**config.mk**
```make
export PLATFORM = asap7
export DESIGN_NAME = mem_rr_arb
export DESIGN_NICKNAME = d
export VERILOG_FILES = /design/src/rtl/mem_rr_arb.sv
export SDC_FILE = /design/constraint.sdc
export NUM_CORES = 1
export LEC_CHECK = 0
export ABC_AREA = 1
export CELL_PAD_IN_SITES_DETAIL_PLACEMENT = 1
export CELL_PAD_IN_SITES_GLOBAL_PLACEMENT = 1
export CORE_MARGIN = 1
export CORE_UTILIZATION = 42
export CORNER = BC
export DETAILED_ROUTE_END_ITERATION = 7
export DONT_BUFFER_PORTS = 1
export PLACE_DENSITY = 0.87
export SLEW_MARGIN = 40
export SYNTH_ARGS = -nofsm -noshare
export SYNTH_HDL_FRONTEND = slang
export SYNTH_SLANG_ARGS = --single-unit
export TNS_END_PERCENT = 5
```
**constraint.sdc**
```tcl
# times in ps, capacitances in fF
create_clock -name clock -period 360 [get_ports clock]
set_input_delay 0 -clock clock [delete_from_list [all_inputs] [get_ports clock]]
set_output_delay 0 -clock clock [all_outputs]
set_load 5 [all_outputs]
```
**src/rtl/mem_rr_arb.sv**
```systemverilog
// Purpose: N-port round-robin burst arbiter sharing one burst memory port between cache/DMA masters.
// Latency: one IDLE arbitration cycle per burst; command, write beats and read beats then pass through combinationally.
// Backpressure: mm_waitrequest is mirrored to the granted port only; every other port is held stalled.
// Ports: clock/reset_n; c_* are the flattened per-port master interfaces (port i at slice i);
//        mm_* is the single burst memory interface; c_data_out is broadcast and c_rd_valid steers it.
module mem_rr_arb #(
  parameter int NPORTS         = 3,
  parameter int ADDR_WIDTH     = 32,
  parameter int DATA_WIDTH     = 32,
  parameter int BURSTLEN_WIDTH = 2
) (
  input  logic                             clock,
  input  logic                             reset_n,
  input  logic [NPORTS*ADDR_WIDTH-1:0]     c_addr,
  input  logic [NPORTS*BURSTLEN_WIDTH-1:0] c_burst_len,
  input  logic [NPORTS-1:0]                c_rd,
  input  logic [NPORTS-1:0]                c_wr,
  input  logic [NPORTS*DATA_WIDTH-1:0]     c_data_in,
  output logic [DATA_WIDTH-1:0]            c_data_out,
  output logic [NPORTS-1:0]                c_waitrequest,
  output logic [NPORTS-1:0]                c_rd_valid,
  output logic [ADDR_WIDTH-1:0]            mm_addr,
  output logic [BURSTLEN_WIDTH-1:0]        mm_burst_len,
  output logic                             mm_rd,
  output logic                             mm_wr,
  output logic [DATA_WIDTH-1:0]            mm_data_out,
  input  logic [DATA_WIDTH-1:0]            mm_data_in,
  input  logic                             mm_waitrequest,
  input  logic                             mm_rd_valid
);

  localparam int IW = (NPORTS > 1) ? $clog2(NPORTS) : 1;
  localparam int CW = BURSTLEN_WIDTH + 1;

  typedef enum logic [1:0] {IDLE, RD_CMD, RD_DATA, WR} state_t;

  state_t        state, state_nxt;
  logic [IW-1:0] grant, grant_nxt;
  logic [IW-1:0] rr_ptr, rr_ptr_nxt;
  logic [CW-1:0] beats, beats_nxt;
  logic [CW-1:0] beat_cnt, beat_cnt_nxt;

  // Unflattened views of the per-port buses.
  logic [ADDR_WIDTH-1:0]     addr_a [NPORTS];
  logic [BURSTLEN_WIDTH-1:0] len_a  [NPORTS];
  logic [DATA_WIDTH-1:0]     wdat_a [NPORTS];

  for (genvar i = 0; i < NPORTS; i++) begin : g_unpack
    assign addr_a[i] = c_addr[i*ADDR_WIDTH +: ADDR_WIDTH];
    assign len_a[i]  = c_burst_len[i*BURSTLEN_WIDTH +: BURSTLEN_WIDTH];
    assign wdat_a[i] = c_data_in[i*DATA_WIDTH +: DATA_WIDTH];
  end

  // Round-robin pick: first requester at or after rr_ptr, wrapping modulo NPORTS.
  logic [NPORTS-1:0] req;
  logic [IW-1:0]     pick;
  logic              pick_vld;

  assign req = c_rd | c_wr;

  always_comb begin
    int idx;
    pick     = rr_ptr;
    pick_vld = 1'b0;
    idx      = 0;
    for (int k = 0; k < NPORTS; k++) begin
      idx = int'(rr_ptr) + k;
      if (idx >= NPORTS) idx = idx - NPORTS;
      if (!pick_vld && req[idx]) begin
        pick     = IW'(idx);
        pick_vld = 1'b1;
      end
    end
  end

  logic          last_beat;
  logic [IW-1:0] ptr_after_grant;

  assign last_beat       = (beat_cnt + CW'(1)) == beats;
  assign ptr_after_grant = (grant == IW'(NPORTS - 1)) ? '0 : grant + IW'(1);

  // The data path always follows the grant; only the strobes are gated by state.
  assign mm_addr      = addr_a[grant];
  assign mm_burst_len = len_a[grant];
  assign mm_data_out  = wdat_a[grant];
  assign c_data_out   = mm_data_in;

  always_comb begin
    state_nxt     = state;
    grant_nxt     = grant;
    rr_ptr_nxt    = rr_ptr;
    beats_nxt     = beats;
    beat_cnt_nxt  = beat_cnt;
    mm_rd         = 1'b0;
    mm_wr         = 1'b0;
    c_waitrequest = '1;
    c_rd_valid    = '0;
    case (state)
      IDLE: begin
        if (pick_vld) begin
          grant_nxt    = pick;
          beats_nxt    = {1'b0, len_a[pick]} + CW'(1);
          beat_cnt_nxt = '0;
          // Read wins when a port raises rd and wr together; the held wr re-arbitrates later.
          state_nxt    = c_rd[pick] ? RD_CMD : WR;
        end
      end
      RD_CMD: begin
        mm_rd                = c_rd[grant];
        c_waitrequest[grant] = mm_waitrequest;
        if (c_rd[grant] && !mm_waitrequest) state_nxt = RD_DATA;
      end
      RD_DATA: begin
        c_rd_valid[grant] = mm_rd_valid;
        if (mm_rd_valid) begin
          beat_cnt_nxt = beat_cnt + CW'(1);
          if (last_beat) begin
            state_nxt  = IDLE;
            rr_ptr_nxt = ptr_after_grant;
          end
        end
      end
      WR: begin
        // A master pausing c_wr mid-burst keeps the lock; mm_wr simply drops.
        mm_wr                = c_wr[grant];
        c_waitrequest[grant] = mm_waitrequest;
        if (c_wr[grant] && !mm_waitrequest) begin
          beat_cnt_nxt = beat_cnt + CW'(1);
          if (last_beat) begin
            state_nxt  = IDLE;
            rr_ptr_nxt = ptr_after_grant;
          end
        end
      end
      default: state_nxt = IDLE;
    endcase
  end

  always_ff @(posedge clock or negedge reset_n) begin
    if (!reset_n) begin
      state    <= IDLE;
      grant    <= '0;
      rr_ptr   <= '0;
      beats    <= '0;
      beat_cnt <= '0;
    end else begin
      state    <= state_nxt;
      grant    <= grant_nxt;
      rr_ptr   <= rr_ptr_nxt;
      beats    <= beats_nxt;
      beat_cnt <= beat_cnt_nxt;
    end
  end

`ifndef SYNTHESIS
  // A read beat with no burst in its data phase has no owner and is dropped.
  stray_rd_valid: assert property (@(posedge clock) disable iff (!reset_n)
                                   mm_rd_valid |-> (state == RD_DATA))
    else $error("mm_rd_valid outside RD_DATA");
`endif

endmodule
```
# After elaboration in Yosys (flattened, before gate mapping)
# Cells that the tools add are included.
totals:
  regBits: 12
  input_bits: 240
op_classes:
  add_sub_neg: 8
  magnitude_cmp: 11
  eq_ne: 9
  n_mux: 58
  bitwise_logic: 6
  reduce_logical: 16
op_table:
  columns: ["operator", "n"]
  rows:
  - ["two-way mux 32 bit", 7]
  - ["binary-select mux 32 bit (select 2 bit)", 2]
  - ["< comparator 32 x 4 -> 1 bit (second input constant)", 3]
  - ["two-way mux 2 bit", 17]
  - ["two-way mux 1 bit", 15]
  - ["two-way mux 3 bit", 5]
  - ["binary-select mux 1 bit (select 2 bit)", 6]
  - ["one-hot mux 3 bit (3 select lines)", 1]
  - ["binary-select mux 2 bit (select 2 bit)", 2]
  - ["inequality test 2 bit (second input constant)", 4]
  - ["one-hot mux 2 bit (4 select lines)", 1]
  - ["AND reduction 4 bit", 2]
  - ["subtractor 3 x 2 -> 4 bit (second input constant)", 2]
  - ["adder 2 x 1 -> 3 bit (second input constant)", 2]
  - ["== test 2 bit (second input constant)", 3]
  - [">= comparator 3 x 2 -> 1 bit (second input constant)", 2]
  - [">= comparator 3 bit (second input constant)", 2]
  - ["< comparator 2 x 3 -> 1 bit (second input constant)", 2]
  - ["NOT 2 -> 3 bit", 2]
  - ["OR 3 bit", 2]
  - ["logical AND 1 bit", 5]
  - ["one-hot mux 2 bit (2 select lines)", 1]
  - ["adder 2 x 2 -> 3 bit (second input constant)", 1]
  - ["adder 3 x 1 -> 3 bit (second input constant)", 1]
  - ["other kinds (16)", 18]

# Logic depth before layout (Yosys ltp)
# Gate-level depths: netlist (run 1).
logic_depth:
  ltp_word: 17
  depth_mapped: 14
  ltp_nobuf: 13

# Worst setup path after synthesis (run 1)
# Ideal clock, no wire load.
synth_path:
  kind: "reg2reg"
  from: "register rr_ptr[0]"
  to: "register beats[2]"
  arrival_ps: 252.9
  required_time_ps: 345.3
  slack_ps: 92.5
  stages_incl_launch_ff: 13
  path_buffers: 0
  synth_period_minus_slack_ps: 267.5
  path_cell_list: "DFFASRHQNx1 XOR2x2 NOR2x2 INVx1 NAND2x2 NAND3x2 INVx1 NAND2x1 NAND2x1 NOR2x1 OAI21x1 AND2x2 AO21x2"
synth_between:
  elab_chain_cells: 17
synth_rtl:
  columns: ["element", "line", "text"]
  rows:
  - ["start, declared", "39", "logic [IW-1:0] rr_ptr, rr_ptr_nxt;"]
  - ["start signal, assigned", "149", "rr_ptr <= rr_ptr_nxt;"]
  - ["parallel branches: the longest is 17 deep, another holds subtractor 3 x 2 -> 4 bit", null, null]
  - ["end signal, assigned", "150", "beats <= beats_nxt;"]
  - ["end, declared", "40", "logic [CW-1:0] beats, beats_nxt;"]
# Parallel ways; which one is timed is not known. The select of a mux whose other input is x is not followed.
# A chain may end at the register's enable or synchronous reset.

# Worst setup path in the final report (run 1)
layout_path:
  from: "register grant[1]"
  to: "register state[1]"
layout_between:
  elab_chain_cells: 5
layout_rtl:
  columns: ["element", "line", "text"]
  rows:
  - ["start, declared", "38", "logic [IW-1:0] grant, grant_nxt;"]
  - ["start signal, assigned", "148", "grant <= grant_nxt;"]
  - ["binary-select mux 1 bit (select 2 bit), on equally long branches", "111, 127", null]
  - ["two-way mux 1 bit, on equally long branches", "111, 127", null]
  - ["logical AND 1 bit, on equally long branches", "111, 127", null]
  - ["inequality test 2 bit (no line)", null, null]
  - ["AND reduction 4 bit (no line) (*)", null, null]
  - ["end signal, assigned", "147", "state <= state_nxt;"]
  - ["end, declared", "37", "state_t state, state_nxt;"]
# Every way passes the cells marked *; elsewhere a longest branch is shown, timed or not. The select of a mux whose other input is x is not followed.

==> results_dict.tcl, run 1 <==
set metrics [dict create \
    outcome "complete, no violations" \
    setup_viol 0 \
    die_h_um 11.7 \
    p_sw_share_pct 31.7 \
    yosysUniqueCellTypes 28 \
    syn-instance-count 365 \
    crit_family "simple AND/OR/NAND/NOR gates" \
    grt_pass1_wl_um 2130 \
    dp_hpwl_um 1350 \
    clkTransAtPathRegs_ps 17 \
    cts_tree "done" \
    total_power_uw 112 \
    finalHoldViolCount 0 \
    synth-seq-cells 12 \
    seq_area_um2 4.55 \
    grt_overflow_total 0 \
    initial_core_util_pct 43.4 \
    finalMaxSlewViolations 0 \
    synth_top_cell_area_share_pct 24.6 \
    p_leak_uw 0.0246 \
    layout-drive-gt1-share_pct 17.9 \
    rows 35 \
    hold_path_class "input pin to output pin" \
    required_ps 377 \
    ioPinCount 346 \
    firstDrtPassIters 4 \
    cp_slowest_stage_delay_ps 50 \
    grt_pass1_vias 3541 \
    wl_m3_um 636 \
    routed_via_density 9.60 \
    setup.worst_path.end_class "flop" \
    synth_flop_cell "DFFASRHQNx1" \
    synth_warnings 1 \
    yosysSeqAreaShare_pct 11.5 \
    clock_latency_ps 31 \
    post-route-drc-count 0 \
    worst_slew_pin_slew_ps 151 \
    cts_root_buffer "BUFx2" \
    htreeDepth 1 \
    fin_tns_setup_ps 0 \
    die-width_um 11.7 \
    wl_um 1600 \
    post-synth-top-count-cell "AND3x1" \
    drtIter0Drc 192 \
    powerDensity_mw_per_mm2 2850 \
    synth_area_leader_cell "AO221x1" \
    timing.final.crit_period_ps 346 \
    skew_ps 1.97 \
    grt_max_degree 71 \
    grt_usage_pct 12.8 \
    syn_avg_cell_area_um2 0.109 \
    p_comb_share_pct 26.5 \
    finalCritPeriodShare_pct 96.2 \
    wl_per_cell_um 3.95 \
    synth_area_um2 39.7 \
    cts_made_buffers 3 \
    antenna_cells 0 \
    die_area_um2 137 \
    crit_path_top_delay_cell "DFFASRHQNx1" \
    synth_common_cells "70 x AND3x1, 67 x AO221x1, 63 x BUFx2" \
    postCtsSetupRepairBufs 0 \
    arrival_ps 363 \
    cp-start-kind "flop" \
    power_frac_seq_pct 37.1 \
    dr_wl_m4_um 329 \
    fmax_mhz 2890 \
    max-cap-violations 0 \
    p_int_uw 76.4 \
    gp_congestion 0.574 \
    crit_chain "BUFx3, NOR2x1, BUFx3, AO21x1, AO21x1, AND2x2, NAND2x1, NOR2x1, AND2x2, AOI21x1" \
    netlist_top_cells_area "AO221x1 25%, AND3x1 15%, BUFx2 12%, DFFASRHQNx1 11%, NOR2x1 6.6%" \
    ant_nets 0 \
    syn_to_final_growth_pct -0.881 \
    clkPwrFrac_pct 36.4 \
    crit_type "flop to flop" \
    cts.sinks 12 \
    clock_path_buffers 2 \
    relSlewSlack_pct 52.8 \
    switchingPower_uw 35.5 \
    ys_async_sr_fraction_pct 100 \
    worst-path-max-fanout 70 \
    rsz0062_at_grt "false" \
    dr_total_vias 3890 \
    vdd_drop_max_uv 1220 \
    wl_m2_um 391 \
    cp.buffers_inverters 2 \
    placeableCoreArea_um2 91.3 \
    nets 576 \
    port_buffers 0 \
    multi_input_area_um2 29.2 \
    n_fill_cell 602 \
]
## cells by family (layout without fill, tap and decap cells)
kind of cell | count (synthesis) | count (layout) | synth area share (%)
xor+xnor | 7 | 7 | 2.87
flops | 12 | 12 | 11.5
compound gates | 103 | 103 | 34.5
simple gates | 154 | 154 | 36.3
buf+inv | 88 | 47 | 14.8
other cells | 1 | 12 | 0.110
## power groups by stage
stage,logic (uW),clock network [uW],registers (uW)
2_1_floorplan,41.4,0,42.7
3_3_place_gp,23.2,0,42.7
3_5_place_dp,23.6,0,42.7
4_1_cts,29.3,40.9,41.5
5_1_grt,30.8,42.5,41.4
6_report,29.7,40.8,41.5
## metrics by stage
step / instance area [um2] / cells / util [%] / worst slack, ps / hold slack, ps
after detailed placement: 38.0 / 388 / 41.6 / 52.9 / -16.6
after global placement: 38.0 / 388 / 41.6 / 62.6 / -16.6
after floorplan: 40.2 / 376 / - / 92.5 / -16.9
after global routing: 39.3 / 405 / 43.0 / 41.8 / 0.110
after CTS: 39.3 / 405 / 43.0 / 49.0 / 0.103
final: 39.3 / 405 / 43.0 / 13.7 / 0.102
## flip-flops by register name (all words and copies together), names as in the netlist
register  cells
beat_cnt      3
beats         3
grant         2
rr_ptr        2
state         2
## final timing paths
| path | startpoint | to | slack, ps | cells after the start |
|---|---|---|---|---|
| min in group asynchronous | reset_n | grant[1] | 5 | 4 |
| max reg2reg | grant[1] | state[1] | 14 | 10 |
| min reg2reg | beat_cnt[2] | beat_cnt[2] | 43 | 1 |
| max in group asynchronous | reset_n | beat_cnt[2] | 344 | 4 |
| max | grant[1] | state[1] | 14 | 10 |
| min | mm_data_in[27] | c_data_out[27] | 0.1 | 0 |
## layout make-up
class,instances,share of cell area [%]
well taps,70,5.19
tie cells,12,1.33
repair buffers,19,3.74
inverters,24,2.86
clock buffers,4,1.00
multi-input cells,264,74.3
flip-flops and latches,12,11.6
## timing repair
item,in CTS,in global routing
hold buffers,13,0
resized for setup,0,0
endpoints found under the hold margin,15,0
## routing by layer
layer  GRT usage, %  part of all wire [%]
M2             21.7                    24
M3             23.1                    40
M4             8.88                    21
M5             8.86                    14
M6             1.77                   1.3
M7                0                     0
## cell usage in the layout, fill, tap and decap left out, types with 4 or more instances in the layout
cell / synthesis / final
AND2x2: 15 / 15
AND3x1: 70 / 70
AO21x1: 9 / 9
AO221x1: 67 / 67
AOI21x1: 8 / 8
BUFx2: 63 / 16
BUFx3: 0 / 6
DFFASRHQNx1: 12 / 12
INVx1: 20 / 20
NAND2x1: 23 / 23
NOR2x1: 30 / 30
NOR2x2: 4 / 4
OAI21x1: 13 / 13
OR4x1: 4 / 4
TIEHIx1: 1 / 12
XOR2x2: 6 / 6
Power figures use the tool's default switching activity.
==> run 2, diff against run 1 <==
--- a/config.mk
+++ b/config.mk
@@ -9,11 +9,11 @@
 export CELL_PAD_IN_SITES_DETAIL_PLACEMENT = 1
 export CELL_PAD_IN_SITES_GLOBAL_PLACEMENT = 1
 export CORE_MARGIN = 1
-export CORE_UTILIZATION = 42
+export CORE_UTILIZATION = 30
 export CORNER = BC
 export DETAILED_ROUTE_END_ITERATION = 7
 export DONT_BUFFER_PORTS = 1
-export PLACE_DENSITY = 0.87
+export PLACE_DENSITY = 0.67
 export SLEW_MARGIN = 40
 export SYNTH_ARGS = -nofsm -noshare
 export SYNTH_HDL_FRONTEND = slang
==> run 2 against run 1 <==
Against the previous run: utilization decreased by 12 points; final cell count increased by 5.2%; critical path depth increased by 6; combinational power increased by 7%; via count decreased by 3.2%; routed wire length decreased by 10%; fmax increased by 12%; global-route usage decreased by 4.1 points; clock power increased by 22%; count of clock-buffer cells in the layout unchanged; register-to-register slack improved by 38 ps.
==> results_dict.tcl, run 2 (synthesized netlist as in run 1, its figures left out) <==
set metrics [dict create \
    outcome "complete, no violations" \
    initial_core_util_pct 30.6 \
    clkTransAtPathRegs_ps 13 \
    worst-path-max-fanout 5 \
    die_h_um 13.5 \
    clock_latency_ps 36 \
    cp-start-kind "flop" \
    finalMaxSlewViolations 0 \
    gp_congestion 0.606 \
    max-cap-violations 0 \
    grt_usage_pct 8.62 \
    ioPinCount 346 \
    die-width_um 13.5 \
    postCtsResizedCells 0 \
    r2r_start "rr_ptr[0]" \
    placeableCoreArea_um2 130 \
    rr_worst_depth 16 \
    relSlewSlack_pct 49.2 \
    rows 42 \
    final_core_util_pct 31.1 \
    grt_pass1_vias 3529 \
    post-route-drc-count 0 \
    cts.sinks 12 \
    timing.final.crit_period_ps 309 \
    drtIter0Drc 254 \
    final_cell_mix "70 x AND3x1, 67 x AO221x1, 30 x NOR2x1" \
    crit_type "flop to flop" \
    grt_overflow_total 0 \
    fmax_mhz 3240 \
    wl_um 1440 \
    powerDensity_mw_per_mm2 3060 \
    finalHoldViolCount 0 \
    nets 583 \
    mostFrequentLayoutCell "AND3x1" \
    reg_top3 "beat_cnt: 3 flops, beats: 3 flops" \
    cts_tree "done" \
    grt_pass1_wl_um 1980 \
    fin_tns_setup_ps 0 \
    syn_to_final_growth_pct 1.69 \
    dr_total_vias 3767 \
    arrival_ps 332 \
    layout-drive-gt1-share_pct 19.6 \
    r2r_end "beats[1]" \
    worst_slew_pin_slew_ps 162 \
    grt_max_degree 69 \
    ant_nets 0 \
    clock_path_buffers 2 \
    skew_ps 1.37 \
    holdBufCountCts 19 \
    p_leak_uw 0.0251 \
    ff2ff_setup_slack_ps 51 \
    setup.worst_path.end_class "flop" \
    holdCritStartpoint "mm_data_in[24]" \
    holdPathStages 0 \
    finalCritPeriodShare_pct 85.7 \
    dp_hpwl_um 1210 \
    hold_path_class "input pin to output pin" \
    required_ps 384 \
    vdd_drop_max_uv 1830 \
    rsz0062_at_grt "false" \
    port_buffers 0 \
    htreeDepth 1 \
    antenna_cells 0 \
    routed_via_density 8.84 \
    firstDrtPassIters 5 \
    hold_end "c_data_out[24]" \
    cts_root_buffer "BUFx4" \
    wl_per_cell_um 3.38 \
    cts_made_buffers 3 \
    setup_viol 0 \
    die_area_um2 182 \
    postCtsSetupRepairBufs 0 \
]
==> run 2: worst max-delay path, cell delays in order (launching register included) <==
cell and delay (ps):
DFFASRHQNx1 62, INVx2 15, NOR2x1 23, NAND2x1 11, NAND2x1 17, NOR2x2 14, NAND3x2 20, INVx1 10
NAND2x1 17, NAND2x1 19, NOR2x1 10, BUFx2 15, OAI21x1 6, BUFx2 17, XNOR2x1 14, BUFx2 14
AOI21x1 8
==> run 2: metal layers <==
layer	global-route usage, %	wire length, um	share of wire (%)	vias to the layer above
M1	-	-	-	1268
M2	15.4	374	26	1790
M3	15.1	561	39	477
M4	6.14	299	21	208
M5	5.31	177	12	22
M6	1.70	24	1.7	2
M7	0	0	0	-
==> run 2: report_power, final <==
part | switching, uW | internal, uW | total [uW]
sequential | 0 | 41.7 | 41.7
clock | 17.7 | 32.3 | 49.9
combinational | 18.6 | 13.0 | 31.7
total | 36.3 | 86.9 | 123
==> run 2: metrics by stage <==
stage | cells | hold slack (ps) | setup slack, ps | total power [uW] | area [um2]
after CTS | 426 | 0.103 | 53.3 | 124 | 40.3
after floorplan | 376 | -16.9 | 92.5 | 84.1 | 40.2
final | 426 | 0.102 | 51.5 | 123 | 40.3
after global placement | 403 | -16.6 | 81.9 | 65.9 | 38.5
after detailed placement | 403 | -16.6 | 76.0 | 66.1 | 38.5
after global routing | 426 | 0.110 | 40.6 | 127 | 40.3
==> run 2: worst max-delay path by stage <==
stage	startpoint	slack, ps	endpoint	cells past startpoint
2_1_floorplan	rr_ptr[0]	92	beats[2]	12
3_3_place_gp	rr_ptr[0]	82	beats[2]	13
3_5_place_dp	rr_ptr[0]	76	beats[2]	13
4_1_cts	rr_ptr[0]	53	beats[1]	16
5_1_grt	rr_ptr[0]	41	beats[1]	16
6_report	rr_ptr[0]	51	beats[1]	16
==> run 2: area by class of cell <==
| type | instances | area, um2 |
|---|---|---|
| Tap cell | 84 | 2.45 |
| Sequential cell | 12 | 4.55 |
| Tie cell | 12 | 0.525 |
| Multi-Input combinational cell | 264 | 29.2 |
| Fill cell | 754 | 89.5 |
| Inverter | 24 | 1.12 |
| Timing Repair Buffer | 26 | 2.00 |
| Clock buffer | 4 | 0.481 |
==> run 3, diff against run 2 <==
--- a/config.mk
+++ b/config.mk
@@ -5,7 +5,6 @@
 export SDC_FILE = /design/constraint.sdc
 export NUM_CORES = 1
 export LEC_CHECK = 0
-export ABC_AREA = 1
 export CELL_PAD_IN_SITES_DETAIL_PLACEMENT = 1
 export CELL_PAD_IN_SITES_GLOBAL_PLACEMENT = 1
 export CORE_MARGIN = 1
@@ -13,7 +12,7 @@
 export CORNER = BC
 export DETAILED_ROUTE_END_ITERATION = 7
 export DONT_BUFFER_PORTS = 1
-export PLACE_DENSITY = 0.67
+export PLACE_DENSITY = 0.68
 export SLEW_MARGIN = 40
 export SYNTH_ARGS = -nofsm -noshare
 export SYNTH_HDL_FRONTEND = slang
==> run 3 against run 2 <==
Against the previous run: final cell count up 0.23%; setup slack better by 46 ps; worst hold slack about the same; utilization decreased by 0.57 points; fmax is 18% higher.
==> results_dict.tcl, run 3 <==
set metrics [dict create \
    cts_tree "done" \
    arrival_ps 262 \
    worst_slew_pin_slew_ps 165 \
    reg_top3 "beat_cnt: 3 flops, beats: 3 flops" \
    grt_max_degree 73 \
    clock_latency_ps 37 \
    power_frac_seq_pct 10.9 \
    r2r_start "grant[1]" \
    postPlaceCellArea_um2 37.8 \
    initial_core_util_pct 30.5 \
    p_comb_share_pct 84.9 \
    use_m2_pct 16.2 \
    post-route-cell-area_um2 39.6 \
    rr_worst_depth 7 \
    p_sw_share_pct 57.0 \
    clock_path_buffers 2 \
    wl_per_cell_um 3.31 \
    crit_path_top_delay_cell "DFFASRHQNx1" \
    r2r_end "beat_cnt[1]" \
    fin_tns_setup_ps 0 \
    post-synth-top-count-cell "AO21x1" \
    grt_pass1_vias 3536 \
    crit_type "flop to output pin" \
    firstDrtPassIters 2 \
    crit_chain "AND2x2, BUFx3, AO22x1" \
    drtIter0Drc 70 \
    routed_via_density 8.66 \
    hold_path_class "input pin to output pin" \
    worst-path-max-fanout 69 \
    port_buffers 0 \
    required_ps 360 \
    rows 42 \
    powerDensity_mw_per_mm2 30400 \
    netlist_top_cells_area "AO22x1 23%, AO21x1 17%, AND2x2 17%, BUFx2 12%, DFFASRHQNx1 11%" \
    grt_overflow_total 0 \
    dp_hpwl_um 1180 \
    holdWs_ps 0.100 \
    max-cap-violations 0 \
    post-route-drc-count 0 \
    syn-instance-count 377 \
    grt_usage_pct 8.66 \
    finalCritPeriodShare_pct 72.9 \
    mostFrequentLayoutCell "AO21x1" \
    htreeDepth 1 \
    p_int_uw 518 \
    rsz0062_at_grt "false" \
    final_cell_mix "77 x AO21x1, 75 x AND2x2, 68 x AO22x1" \
    clkPwrFrac_pct 4.1 \
    relSlewSlack_pct 48.5 \
    finalHoldViolCount 0 \
    nets 584 \
    ant_nets 0 \
    die-width_um 13.5 \
    ioPinCount 346 \
    cp-start-kind "flop" \
    gp_congestion 0.605 \
    setup.worst_path.end_class "output pin" \
    cts.sinks 12 \
    skew_ps 1.33 \
    timing.final.crit_period_ps 262 \
    yosysSeqAreaShare_pct 11.5 \
    finalMaxSlewViolations 0 \
    synth-seq-cells 12 \
    total_power_uw 1200 \
    syn_to_final_growth_pct 0.000758 \
    crit_family "flip-flops" \
    ys_async_sr_fraction_pct 100 \
    cp.buffers_inverters 1 \
    crit_path_start "grant[1]" \
    dr_total_vias 3697 \
    yosysUniqueCellTypes 32 \
    synth_area_um2 39.6 \
    grtUsagem3_pct 15.7 \
    die_area_um2 182 \
    cts_root_buffer "BUFx4" \
    postCtsSetupRepairBufs 0 \
    cp_slowest_stage_delay_ps 72 \
    synth_area_leader_cell "AO22x1" \
    ff2ff_setup_slack_ps 110 \
    layout-drive-gt1-share_pct 35.3 \
    synth_top_cell_area_share_pct 22.5 \
    fmax_mhz 3810 \
    crit_end "mm_burst_len[1]" \
    outcome "complete, no violations" \
    die_h_um 13.5 \
    setup_viol 0 \
    switchingPower_uw 686 \
    p_leak_uw 0.0217 \
    synth_common_cells "77 x AO21x1, 75 x AND2x2, 68 x AO22x1" \
    synth_warnings 1 \
    placeableCoreArea_um2 130 \
    top_usage_layer "M2" \
    synth_flop_cell "DFFASRHQNx1" \
    vdd_drop_max_uv 3800 \
    cp.depth 3 \
    cts_made_buffers 3 \
    wl_um 1420 \
    grt_pass1_wl_um 1990 \
    m4_usage_pct 5.63 \
    antenna_cells 0 \
    clkTransAtPathRegs_ps 12 \
    syn_avg_cell_area_um2 0.105 \
]
-- run 3: timing repair --
item                      CTS  global route
hold endpoints to repair   16             0
hold buffers               13             0
resized for setup           0             0
-- run 3: metal layers --
layer  wire, um  up-vias
M7            0        -
M6            7        2
M5          146       16
M4          234      200
M3          584      404
M2          442     1825
M1            -     1250
-- run 3: cells by family (layout without fill, tap and decap cells) --
kind of cell              after synthesis  count (layout)  synth area share [%]
buffers and inverters                  78              33                  14.1
and+or+nand+nor                       109             109                  24.9
xor gates and xnor gates                4               4                  1.66
DFF                                    12              12                  11.5
AOI/OAI and AO/OA                     173             173                  47.7
other                                   1              12                 0.110
-- run 3: cell type report --
| class | instances | area [um2] |
|---|---|---|
| Clock buffer | 4 | 0.481 |
| Tie cell | 12 | 0.525 |
| Inverter | 10 | 0.467 |
| Sequential cell | 12 | 4.55 |
| Fill cell | 767 | 90.2 |
| Multi-Input combinational cell | 286 | 29.4 |
| Timing Repair Buffer | 19 | 1.71 |
| Tap cell | 84 | 2.45 |
-- run 3: metrics by stage --
stage / cells / setup WS (ps) / utilization (%)
final: 427 / 97.5 / 30.5
after CTS: 426 / 87.9 / 30.3
after floorplan: 388 / 157 / -
after global placement: 409 / 97.5 / 29.2
after global routing: 427 / 95.7 / 30.5
after detailed placement: 409 / 88.8 / 29.2
-- run 3: power by group through the flow --
stage	logic, uW	registers (uW)	clock network [uW]
floorplan	1020	102	0
global placement	985	131	0
detailed placement	998	133	0
CTS	1010	132	51.0
global route	1060	136	53.3
finish	1020	132	49.9
-- run 3: worst min path at each step --
stage,endpoint,startpoint,cells after the start,slack [ps]
floorplan,beat_cnt[0],reset_n,0,-17
global placement,beats[2],reset_n,0,-16
detailed placement,beats[2],reset_n,0,-16
CTS,grant[0],c_rd[0],4,0.07
global route,c_data_out[1],mm_data_in[1],0,0.1
finish,c_data_out[22],mm_data_in[22],0,0.1
